--- src/rtl/serial_cmp_pkg.sv ---
// -----------------------------------------------------------------------------
// serial_cmp_pkg
//   Shared types and constants for the bit-serial magnitude comparator.
//   - state_t : sequencer state encoding (IDLE, SHIFT, DONE)
//   - RES_*   : one-hot {gt, eq, lt} result encodings
// -----------------------------------------------------------------------------
package serial_cmp_pkg;

    typedef enum logic [1:0] {
        IDLE  = 2'd0,
        SHIFT = 2'd1,
        DONE  = 2'd2
    } state_t;

    localparam logic [2:0] RES_GT = 3'b100;
    localparam logic [2:0] RES_EQ = 3'b010;
    localparam logic [2:0] RES_LT = 3'b001;

endpackage : serial_cmp_pkg

--- src/rtl/serial_mag_comp_comp1.sv ---
// -----------------------------------------------------------------------------
// comp1
//   1-bit magnitude comparator cell.
//   Ports:
//     a, b : input bits
//     o1   : a > b
//     o2   : a == b
//     o3   : a < b
//   Exactly one of o1/o2/o3 is high for any input pair.
// -----------------------------------------------------------------------------
module comp1 (
    input  logic a,
    input  logic b,
    output logic o1,
    output logic o2,
    output logic o3
);

    assign o1 = a & ~b;
    assign o2 = ~(a ^ b);
    assign o3 = ~a & b;

endmodule : comp1

--- src/rtl/serial_mag_comp.sv ---
// -----------------------------------------------------------------------------
// serial_mag_comp
//   Bit-serial unsigned magnitude comparator. Captures two WIDTH-bit operands
//   on an accepted start, feeds one bit pair per clock (MSB first) through a
//   single comp1 cell, and latches the first difference it sees. Publishes a
//   one-hot gt/eq/lt result together with a one-cycle done pulse.
//
//   Parameters:
//     WIDTH  operand width in bits (2..64)
//
//   Ports:
//     clk    system clock, rising edge
//     rst    synchronous, active-high reset
//     start  request, honoured only when idle and not busy
//     a, b   operands, captured on accept
//     busy   high from the cycle after accept through the done cycle
//     done   one-cycle pulse, result valid
//     gt/eq/lt  one-hot result, held until the next accepted start
//
//   Build option:
//     SERIAL_CMP_EARLY_EXIT_EN  when defined, the sequencer leaves SHIFT on
//     the first differing bit instead of always running WIDTH cycles.
// -----------------------------------------------------------------------------
module serial_mag_comp
    import serial_cmp_pkg::*;
#(
    parameter int WIDTH = 8
) (
    input  logic             clk,
    input  logic             rst,
    input  logic             start,
    input  logic [WIDTH-1:0] a,
    input  logic [WIDTH-1:0] b,
    output logic             busy,
    output logic             done,
    output logic             gt,
    output logic             eq,
    output logic             lt
);

    localparam int CW = $clog2(WIDTH + 1);

    state_t           state;
    logic [WIDTH-1:0] a_sh;
    logic [WIDTH-1:0] b_sh;
    logic [CW-1:0]    cnt;
    logic             decided;
    logic             gt_r;
    logic             lt_r;

    logic             o1;
    logic             o2;
    logic             o3;
    logic             decide_gt;
    logic             decide_lt;
    logic             last_bit;
    logic             exit_shift;
    logic [2:0]       res;

    comp1 u_comp1 (
        .a  (a_sh[WIDTH-1]),
        .b  (b_sh[WIDTH-1]),
        .o1 (o1),
        .o2 (o2),
        .o3 (o3)
    );

    // NOTE: every always_comb output is given a default first, so no path
    // leaves it unassigned and no latch is inferred.
    always_comb begin
        decide_gt  = 1'b0;
        decide_lt  = 1'b0;
        last_bit   = 1'b0;
        exit_shift = 1'b0;
        res        = RES_EQ;

        decide_gt = !decided && o1;
        decide_lt = !decided && o3;
        last_bit  = (cnt == CW'(1));
`ifdef SERIAL_CMP_EARLY_EXIT_EN
        exit_shift = last_bit || decide_gt || decide_lt;
`else
        exit_shift = last_bit;
`endif
        if (gt_r)      res = RES_GT;
        else if (lt_r) res = RES_LT;
    end

    // NOTE: sequential state uses non-blocking assignments so every register
    // sees pre-edge values, independent of statement order.
    always_ff @(posedge clk) begin
        if (rst) begin
            state        <= IDLE;
            a_sh         <= '0;
            b_sh         <= '0;
            cnt          <= '0;
            decided      <= 1'b0;
            gt_r         <= 1'b0;
            lt_r         <= 1'b0;
            busy         <= 1'b0;
            done         <= 1'b0;
            {gt, eq, lt} <= 3'b000;
        end else begin
            done <= 1'b0;
            case (state)
                IDLE: begin
                    // busy is still high during the done cycle; a start seen
                    // there is ignored like any other start while busy.
                    if (start && !busy) begin
                        a_sh         <= a;
                        b_sh         <= b;
                        cnt          <= CW'(WIDTH);
                        decided      <= 1'b0;
                        gt_r         <= 1'b0;
                        lt_r         <= 1'b0;
                        {gt, eq, lt} <= 3'b000;
                        busy         <= 1'b1;
                        state        <= SHIFT;
                    end else begin
                        busy <= 1'b0;
                    end
                end

                SHIFT: begin
                    a_sh <= a_sh << 1;
                    b_sh <= b_sh << 1;
                    cnt  <= cnt - CW'(1);
                    // The first differing bit from the MSB decides; later
                    // bits cannot change an unsigned comparison.
                    if (decide_gt) begin
                        gt_r    <= 1'b1;
                        decided <= 1'b1;
                    end
                    if (decide_lt) begin
                        lt_r    <= 1'b1;
                        decided <= 1'b1;
                    end
                    if (exit_shift) state <= DONE;
                end

                DONE: begin
                    done         <= 1'b1;
                    {gt, eq, lt} <= res;
                    state        <= IDLE;
                end

                default: state <= IDLE;
            endcase
        end
    end

    // The cell's equality output is redundant with the other two.
    assert property (@(posedge clk) disable iff (rst) o2 == !(o1 | o3));

    // A published result is always one-hot.
    assert property (@(posedge clk) disable iff (rst) done |-> $onehot({gt, eq, lt}));

endmodule : serial_mag_comp

--- config.mk ---
export PLATFORM = ihp-sg13g2
export DESIGN_NAME = serial_mag_comp
export DESIGN_NICKNAME = d
export VERILOG_FILES = /design/src/rtl/serial_cmp_pkg.sv /design/src/rtl/serial_mag_comp_comp1.sv /design/src/rtl/serial_mag_comp.sv
export SDC_FILE = /design/constraint.sdc
export NUM_CORES = 1
export LEC_CHECK = 0
export ABC_AREA = 1
export CORE_MARGIN = 22
export CORE_UTILIZATION = 35
export CTS_CLUSTER_DIAMETER = 100
export CTS_CLUSTER_SIZE = 5
export DETAILED_ROUTE_END_ITERATION = 6
export DONT_BUFFER_PORTS = 1
export SETUP_SLACK_MARGIN = 0.02
export SYNTH_ARGS = -nofsm -noshare
export SYNTH_HDL_FRONTEND = slang
export SYNTH_SLANG_ARGS = --single-unit
--- constraint.sdc ---
create_clock -name clk -period 0.8 [get_ports clk]
set_input_delay 0 -clock clk [delete_from_list [all_inputs] [get_ports clk]]
set_output_delay 0 -clock clk [all_outputs]
set_load 0.05 [all_outputs]
==> metrics.csv, run 1 <==
stage,metric,value,unit
worst_setup_path,crit_fanout,3,
floorplanning,coreArea,7850,um^2
global_routing,overflow,0,
synth,yosysWarnings,1,
hold_path,min_to,a_sh[6],
worst_setup_path,r2r_start,state[0],
status,violations,"negative hold slack, max-fanout violations, negative setup slack",
synth,ys_ff_latch,30,
timing,setup_ws,-0.0558,ns
worst_setup_path,critPathKind,flop to flop,
layout,final_common_cell,tiehi,
global_routing,antenna_found_initial,0,
timing,setup_violations,20,
floorplanning,die_w,135,um
drt,metal2_length,2860,um
synth,ys_seq_area_share,51.2,%
worst_setup_path,start_kind,flop,
worst_setup_path,rr_worst_depth,8,
placed_design,place.gp.congestion,0.476,
synth,avgSynthCellArea,15.8,um^2
timing,max-slew-margin-rel,90.3,%
timing,slew_viol_final,0,
synth,synth_cells,182,
power,switching_share,21.8,%
power,p_per_area,1120,nW/um^2
placed_design,dpl.hpwl,3470,um
synth,synth_compound_area_share,15.1,%
clocking,clock_latency,0.23,ns
clocking,clockRootBuffer,buf_4,
run,cap_violations,0,
drt,drc,0,
floorplanning,row_count,23,
placed_design,portBuffers,0,
clocking,htreeDepth,3,
clocking,clockBufferDepth,2,
synth,synthMuxAreaShare,0,%
power,power_frac_comb,21.9,%
worst_setup_path,critPathCaptureType,flop,
hold_path,hold_class,primary input to flop,
timing,max_slew.worst_pin.slew,0.242,ns
drt,routed_wl,4830,um
floorplanning,die_y,135,um
power,p_int,0.00327,W
worst_setup_path,r2r_slack,-0.06,ns
clocking,cts_buffers,9,
drt,wire_per_inst,18.9,um
drt,dr_wl_metal4,112,um
timing,fmax,1170,MHz
drt,ant_nets,0,
power,ir_drop,5.54,mV
synth,ys_types,27,
worst_setup_path,arrival,0.96,ns
hold_path,worstHoldStart,rst,
timing,hold_viol_final,2,
global_routing,grt_pass1_vias,1245,
global_routing,grt_max_degree,13,
global_routing,grt_pass1_wl,7300,um
floorplanning,start_util,36.6,%
drt,metal3_wirelength,1860,um
layout,fillers,467,
global_routing,track_usage,3.83,%
timing,fin_worst_skew,0.00901,ns
power,p_total,0.00418,W
drt,vias,1268,
timing,hold_slack,-0.00612,ns
status,outcome,"finished, violations left",
worst_setup_path,critPathRequiredTime,0.91,ns
floorplanning,num_io_pins,24,
layout,area_delta_synth_final,29.6,%
layout,mostFrequentLayoutCells,"tiehi, dfrbpq_1, o21ai_1",
synth,synth_comb_area_leader,simple AND/OR/NAND/NOR gates,
layout,fin_nets,270,
layout,antenna_cells,0,
drt,firstDrtPassIters,4,
power,p_leak,280,nW
timing,grt_setup_unrepaired,yes,
clocking,path_clk_slew,0.04,ns
timing,drv_fanout,1,
clocking,clock_sinks,30,
clocking,tritoncts,built,
synth,synth_simple_gate_area_share,23.9,%
layout,drive_gt1_share,20.3,%
drt,vias_per_cell,4.95,
synth,synth.cell_area,2870,um^2
hold_path,whs_path_depth,3,
power,p_clk_share,21.3,%
worst_setup_path,r2r-end,a_sh[7],
timing,final.period_utilization,107,%
synth,yosys.area_share.xor_xnor,0.505,%
power,seqPwrFrac,56.8,%
power,p_switching,0.000910,W
timing,period_minus_slack,0.856,ns
floorplanning,die_area,18100,um^2
drt,drt_iter0_markers,44,
floorplanning,well_tap_count,0,
## critical path, cell delays in order, from the launching register on
cell and delay, ns:
dfrbpq_2 0.20, inv_2 0.03, nor2_2 0.08, buf_2 0.12, buf_2 0.09, nor2b_1 0.03
a21oi_1 0.06, and2_1 0.09, nor2_1 0.03
## cell usage after synthesis (all sizes together)
cell    count  area, um^2
buf         8         171
nor3        2        18.1
tiehi       1        7.26
a22oi       2        21.7
xnor2       1        14.5
nand2      12        98.0
nor2b      17         154
nand2b      1        9.07
nand3b      2        25.4
nor2       25         189
and2       14         127
a21oi      23         209
nand4       1        10.9
nor4        1        10.9
a21o        1        12.7
nand3       5        45.4
inv        15        88.9
dfrbpq     30        1470
o21ai      21         191
## how the worst max path moves through the flow
stage	from	end
after global routing	state[0]	a_sh[7]
after global placement	state[0]	b_sh[3]
final	state[0]	a_sh[7]
after floorplan	busy	b_sh[7]
after CTS	state[0]	state[0]
after detailed placement	state[0]	a_sh[2]
## cell families after synthesis
logic type | Yosys count
AND/OR/NAND/NOR | 80
AO/OA/AOI/OAI | 47
flip-flops | 30
buffers and inverters | 23
XOR/XNOR | 1
other | 1
## power groups by stage
stage	combinational [W]	sequential, W	clock (W)
global placement	0.000641	0.00239	0
detailed placement	0.000649	0.00239	0
CTS	0.000753	0.00237	0.000909
finish	0.000917	0.00237	0.000891
floorplan	0.000567	0.00238	0
global route	0.00100	0.00238	0.000976
## timing repair
action	CTS	global route
endpoints found under the setup margin	26	29
endpoints found under the hold margin	14	15
setup buffers	5	3
pin swaps	7	9
hold buffers	2	4
gates resized for setup	16	21
## sequential cells by signal (all words and copies together) (netlist names)
register	cells
a_sh	8
b_sh	8
cnt	4
state	2
busy	1
decided	1
done	1
eq	1
gt	1
gt_r	1
lt	1
lt_r	1
## through the flow
stage | area, um^2 | utilization, % | TNS, ns | setup slack, ns | instances
finish | 3720 | 47.5 | -0.608 | -0.0558 | 256
floorplan | 3090 | - | -1.05 | -0.0845 | 211
global route | 3720 | 47.5 | -2.02 | -0.106 | 256
CTS | 3490 | 44.4 | -0.246 | -0.0349 | 251
detailed placement | 3160 | 40.2 | -1.26 | -0.0810 | 228
global placement | 3160 | 40.2 | -0.623 | -0.0538 | 228
## layout make-up
cell class              count  area (um^2)  share of cell area (%)
multi-input cells         128         1200                    32.1
clock inverters             2         10.9                   0.292
tie cells                  30          218                    5.85
repair buffers             37          552                    14.8
inverters                  15          105                    2.83
flip-flops and latches     30         1480                    39.6
clock buffers              14          167                    4.48
## per-layer routing
| metal | part of all wire (%) | track usage (%) |
|---|---|---|
| Metal5 | 0 | 0 |
| Metal4 | 2.3 | 0.106 |
| Metal3 | 38 | 6.01 |
| Metal2 | 59 | 9.69 |
(Power assumes the default switching activity.)
==> run 2, diff against run 1 <==
--- a/config.mk
+++ b/config.mk
@@ -15,4 +15,5 @@
 export SETUP_SLACK_MARGIN = 0.02
 export SYNTH_ARGS = -nofsm -noshare
 export SYNTH_HDL_FRONTEND = slang
+export SYNTH_HIERARCHICAL = 1
 export SYNTH_SLANG_ARGS = --single-unit
==> metrics.csv, run 2 <==
stage,metric,value,unit
clocking,clock_sinks,30,
placed_design,placed_cell_area,3250,um^2
placed_design,portBuffers,0,
drt,drt_iter0_markers,60,
worst_setup_path,cpPeakStageDelay,0.20,ns
clocking,clock_latency,0.22,ns
synth,synth.cell_area,2860,um^2
global_routing,track_usage,4.43,%
synth,yosysWarnings,4,
status,outcome,"finished, violations left",
timing,final.period_utilization,102,%
worst_setup_path,cp_cell_sequence,nor2_2 -> inv_1 -> nor2_2 -> inv_2 -> nor2_2 -> nand2_1 -> nand2_1,
layout,reg_top3,"a_sh (8), b_sh (8), cnt (4)",
hold_path,hold_class,primary input to flop,
timing,setup_ws,-0.0165,ns
layout,post-route-util,48.4,%
global_routing,grt_max_degree,18,
drt,vias_per_cell,4.82,
worst_setup_path,critPathCaptureType,flop,
power,p_leak,271,nW
layout,finalNonFillerCells,274,
hold_path,whs_path_depth,1,
worst_setup_path,arrival,0.92,ns
worst_setup_path,rr_worst_depth,7,
timing,max_slew.worst_pin.slew,0.236,ns
timing,max-slew-margin-rel,90.6,%
placed_design,place.gp.congestion,0.484,
global_routing,antenna_found_initial,0,
placed_design,place_ws,-0.0895,ns
synth,avgSynthCellArea,14.5,um^2
floorplanning,start_util,36.5,%
timing,fmax,1220,MHz
run,cap_violations,0,
timing,fin_worst_skew,0.00437,ns
worst_setup_path,crit_fanout,5,
clocking,clockRootBuffer,buf_4,
timing,setup_violations,11,
clocking,cts_buffers,9,
clocking,path_clk_slew,0.04,ns
worst_setup_path,r2r_slack,-0.02,ns
global_routing,grt_pass1_wl,8520,um
layout,finish.instance_area,3800,um^2
layout,mostFrequentLayoutCells,"nand2_1, tiehi, dfrbpq_1",
timing,grt_setup_unrepaired,yes,
layout,final_common_cell,nand2_1,
timing,hold_slack,-0.169,ns
drt,vias,1322,
floorplanning,die_area,18100,um^2
floorplanning,coreArea,7850,um^2
timing,slew_viol_final,0,
global_routing,overflow,0,
worst_setup_path,critPathKind,flop to flop,
worst_setup_path,r2r_start,state[1],
floorplanning,well_tap_count,0,
worst_setup_path,critPathRequiredTime,0.90,ns
layout,drive_gt1_share,25.9,%
floorplanning,die_w,134,um
worst_setup_path,crit_top_cell,nor2_2,
timing,hold_viol_final,17,
layout,fin_nets,293,
layout,area_delta_synth_final,32.5,%
floorplanning,row_count,23,
power,ir_drop,8.38,mV
global_routing,grt_pass1_vias,1415,
drt,drc,0,
clocking,htreeDepth,3,
placed_design,dp_cells,246,
timing,period_minus_slack,0.816,ns
floorplanning,num_io_pins,24,
timing,drv_fanout,0,
status,violations,"negative hold slack, negative setup slack",
placed_design,dpl.hpwl,3870,um
drt,ant_nets,0,
worst_setup_path,crit_path_top_delay_cell,dfrbpq_2,
hold_path,min_to,cnt[1],
worst_setup_path,r2r-end,a_sh[0],
drt,routed_wl,5260,um
drt,firstDrtPassIters,4,
worst_setup_path,start_kind,flop,
drt,wire_per_inst,19.2,um
hold_path,worstHoldStart,rst,
synth,synth_cells,197,
layout,antenna_cells,0,
floorplanning,die_y,134,um
power,p_per_area,1040,nW/um^2
clocking,tritoncts,built,
clocking,postCtsHoldBufs,13,
clocking,clockBufferDepth,2,
run 2: cell types whose count changed in the layout (fill, tap and decap cells not counted), moves of 6 or more:
cell	delta
nor2b_1	-12
and2_1	-14
o21ai_1	-17
dlygate4sd3_1	+7
nand2_1	+26
a21oi_1	+6
nand2_2	+13
inv_1	+9
run 2: power breakdown:
group          total [W]  internal, W  switching, W
sequential       0.00233      0.00227     0.0000523
clock           0.000760     0.000417      0.000342
combinational   0.000844     0.000382      0.000462
run 2: final cells by class:
type | count | area, um^2
inverter | 23 | 140
tie | 30 | 218
sequential | 30 | 1480
fill | 479 | 4050
clock buffer | 9 | 131
clock inverter | 2 | 10.9
timing repair buffer | 45 | 562
multi-input combinational | 135 | 1260
run 2: worst max path at each step:
stage / start / endpoint / cells past startpoint
after floorplan: busy / a_sh[6] / 8
after global placement: state[1] / b_sh[1] / 7
after detailed placement: state[1] / a_sh[4] / 7
after CTS: busy / b_sh[4] / 8
after global routing: busy / b_sh[4] / 8
final: state[1] / a_sh[0] / 7
run 2: what timing repair did:
item,CTS,global route
cloned,0,0
resized for setup,13,29
endpoints found under the hold margin,29,17
endpoints found under the setup margin,22,28
pin swaps,1,13
setup buffers,4,0
run 2: stage by stage:
| step | power, W | setup TNS (ns) |
|---|---|---|
| 3_5_place_dp | 0.00302 | -0.802 |
| 6_report | 0.00393 | -0.0676 |
| 5_1_grt | 0.00413 | -1.73 |
| 2_1_floorplan | 0.00282 | -0.691 |
| 4_1_cts | 0.00388 | -0.281 |
| 3_3_place_gp | 0.00300 | -0.457 |
run 2: critical path, delay by kind of cell, from the launching register on:
family	cells	cell delay (ns)
buffers and inverters	2	0.13
AND/OR/NAND/NOR	5	0.38
flip-flops	1	0.20
run 2: metal layers:
layer   wire length [um]  up-vias  GRT usage [%]
Metal1                 -      771              -
Metal5                 0        -              0
Metal4                94        0              0
Metal3              1990       18           6.32
Metal2              3170      533           12.2
==> run 3, diff against run 2 <==
--- a/config.mk
+++ b/config.mk
@@ -5,7 +5,8 @@
 export SDC_FILE = /design/constraint.sdc
 export NUM_CORES = 1
 export LEC_CHECK = 0
-export ABC_AREA = 1
+export ABC_AREA = 0
+export CAP_MARGIN = 10
 export CORE_MARGIN = 22
 export CORE_UTILIZATION = 35
 export CTS_CLUSTER_DIAMETER = 100
==> metrics.csv, run 3 <==
stage,metric,value,unit
timing,setup_violations,16,
layout,fin_nets,233,
drt,dr_wl_metal4,44,um
synth,yosysWarnings,4,
global_routing,track_usage,3.96,%
drt,routed_wl,4900,um
floorplanning,well_tap_count,0,
synth,synth_cells,157,
drt,firstDrtPassIters,4,
layout,drive_gt1_share,32.0,%
floorplanning,coreArea,7890,um^2
worst_setup_path,critPathRequiredTime,0.90,ns
placed_design,dpl.hpwl,3500,um
drt,metal3_wirelength,2120,um
floorplanning,num_io_pins,24,
worst_setup_path,crit_fanout,8,
run,cap_violations,0,
global_routing,overflow,0,
floorplanning,die_y,135,um
clocking,clockBufferDepth,2,
placed_design,place.gp.congestion,0.490,
global_routing,grt_max_degree,33,
drt,vias_per_cell,5.16,
clocking,clock_latency,0.23,ns
clocking,postCtsHoldBufs,2,
timing,max-slew-margin-rel,91.1,%
synth,synth.cell_area,2910,um^2
power,p_per_area,1050,nW/um^2
timing,hold_viol_final,30,
timing,final.period_utilization,105,%
clocking,htreeDepth,3,
timing,slew_viol_final,0,
power,p_clk_share,23.4,%
floorplanning,die_area,18300,um^2
layout,mostFrequentLayoutCells,"tiehi, dfrbpq_1, nor2_1",
power,p_total,0.00374,W
layout,final_common_cell,tiehi,
timing,fin_worst_skew,0.00721,ns
synth,avgSynthCellArea,18.5,um^2
placed_design,portBuffers,0,
status,violations,"negative hold slack, negative setup slack",
global_routing,grt_pass1_wl,7390,um
hold_path,hold_class,primary input to flop,
power,power_frac_comb,15.7,%
worst_setup_path,critPathKind,flop to flop,
layout,finalNonFillerCells,219,
power,p_leak,291,nW
global_routing,grt_pass1_vias,1198,
floorplanning,row_count,23,
worst_setup_path,start_kind,flop,
timing,setup_ws,-0.0361,ns
clocking,clockRootBuffer,buf_4,
timing,max_slew.worst_pin.slew,0.224,ns
floorplanning,start_util,36.9,%
power,seqPwrFrac,60.9,%
power,ir_drop,5.74,mV
timing,grt_setup_unrepaired,yes,
power,switching_share,19.4,%
worst_setup_path,arrival,0.94,ns
drt,drc,0,
timing,period_minus_slack,0.836,ns
drt,drt_iter0_markers,52,
layout,antenna_cells,0,
worst_setup_path,critPathCaptureType,flop,
clocking,clock_sinks,30,
drt,metal2_length,2730,um
layout,reg_top3,"a_sh (8), b_sh (8), cnt (4)",
drt,ant_nets,0,
timing,fmax,1200,MHz
status,outcome,"finished, violations left",
timing,hold_slack,-0.174,ns
drt,vias,1131,
clocking,path_clk_slew,0.04,ns
drt,wire_per_inst,22.4,um
layout,post-route-util,44.9,%
global_routing,antenna_found_initial,0,
placed_design,dp_cells,199,
power,p_int,0.00301,W
power,p_switching,0.000725,W
clocking,cts_buffers,9,
timing,drv_fanout,0,
floorplanning,die_w,135,um
clocking,tritoncts,built,
layout,area_delta_synth_final,21.8,%
-- run 3: cell types whose count changed in the layout (fill, tap and decap cells not counted), sizes merged, moves of 4 or more --
cell,delta
a21o,+4
nand2,-50
nor2,+15
a21oi,-26
nand3,-6
dlygate4sd3,-11
inv,-17
mux2,+14
a22oi,+4
nor3,+15
-- run 3: power groups by stage --
stage / combinational [W] / clock (W) / sequential, W
global placement: 0.000488 / 0 / 0.00230
floorplan: 0.000470 / 0 / 0.00228
global route: 0.000638 / 0.000958 / 0.00229
CTS: 0.000554 / 0.000899 / 0.00227
finish: 0.000585 / 0.000875 / 0.00228
detailed placement: 0.000497 / 0 / 0.00230
-- run 3: path summary, 6_finish.rpt --
check                           slack [ns]  cells past startpoint  endpoint     start
worst max-delay path                 -0.04                      5   a_sh[3]  state[1]
worst min-delay path                 -0.17                      1   a_sh[6]       rst
worst max register to register       -0.04                      5   a_sh[3]  state[1]
worst min register to register        0.31                      2        gt        gt
-- run 3: worst max-delay path, stage by stage (launching register included) --
cell and delay, ns:
dfrbpq_2 0.19, nand2b_2 0.15, buf_8 0.12, mux2_2 0.15, nor2_2 0.03, nor3_2 0.07
-- run 3: per-layer routing --
| layer | vias to the layer above | part of all wire [%] | global-route usage [%] |
|---|---|---|---|
| Metal5 | - | 0 | 0 |
| Metal4 | 0 | 0.90 | 0 |
| Metal3 | 6 | 43 | 6.24 |
| Metal2 | 479 | 56 | 10.1 |
| Metal1 | 646 | - | - |
-- run 3: cell type report --
class / instances / area (um^2)
clock buffer: 14 / 167
tie: 30 / 218
multi-input combinational: 110 / 1320
timing repair buffer: 27 / 316
inverter: 6 / 34.5
clock inverter: 2 / 10.9
sequential: 30 / 1480
fill: 470 / 4350
-- run 3: through the flow --
stage / setup WS (ns) / setup TNS, ns / instance area (um^2)
2_1_floorplan: -0.0832 / -1.14 / 3180
3_3_place_gp: -0.0311 / -0.310 / 3160
3_5_place_dp: -0.0451 / -0.524 / 3160
4_1_cts: -0.0454 / -0.389 / 3470
5_1_grt: -0.0788 / -1.19 / 3540
6_report: -0.0361 / -0.262 / 3540
-- run 3: repair_timing --
action / CTS / global route
resized for setup: 18 / 15
endpoints found under the setup margin: 27 / 27
pin swaps: 7 / 12
hold endpoints to repair: 30 / 30
setup buffers: 2 / 0
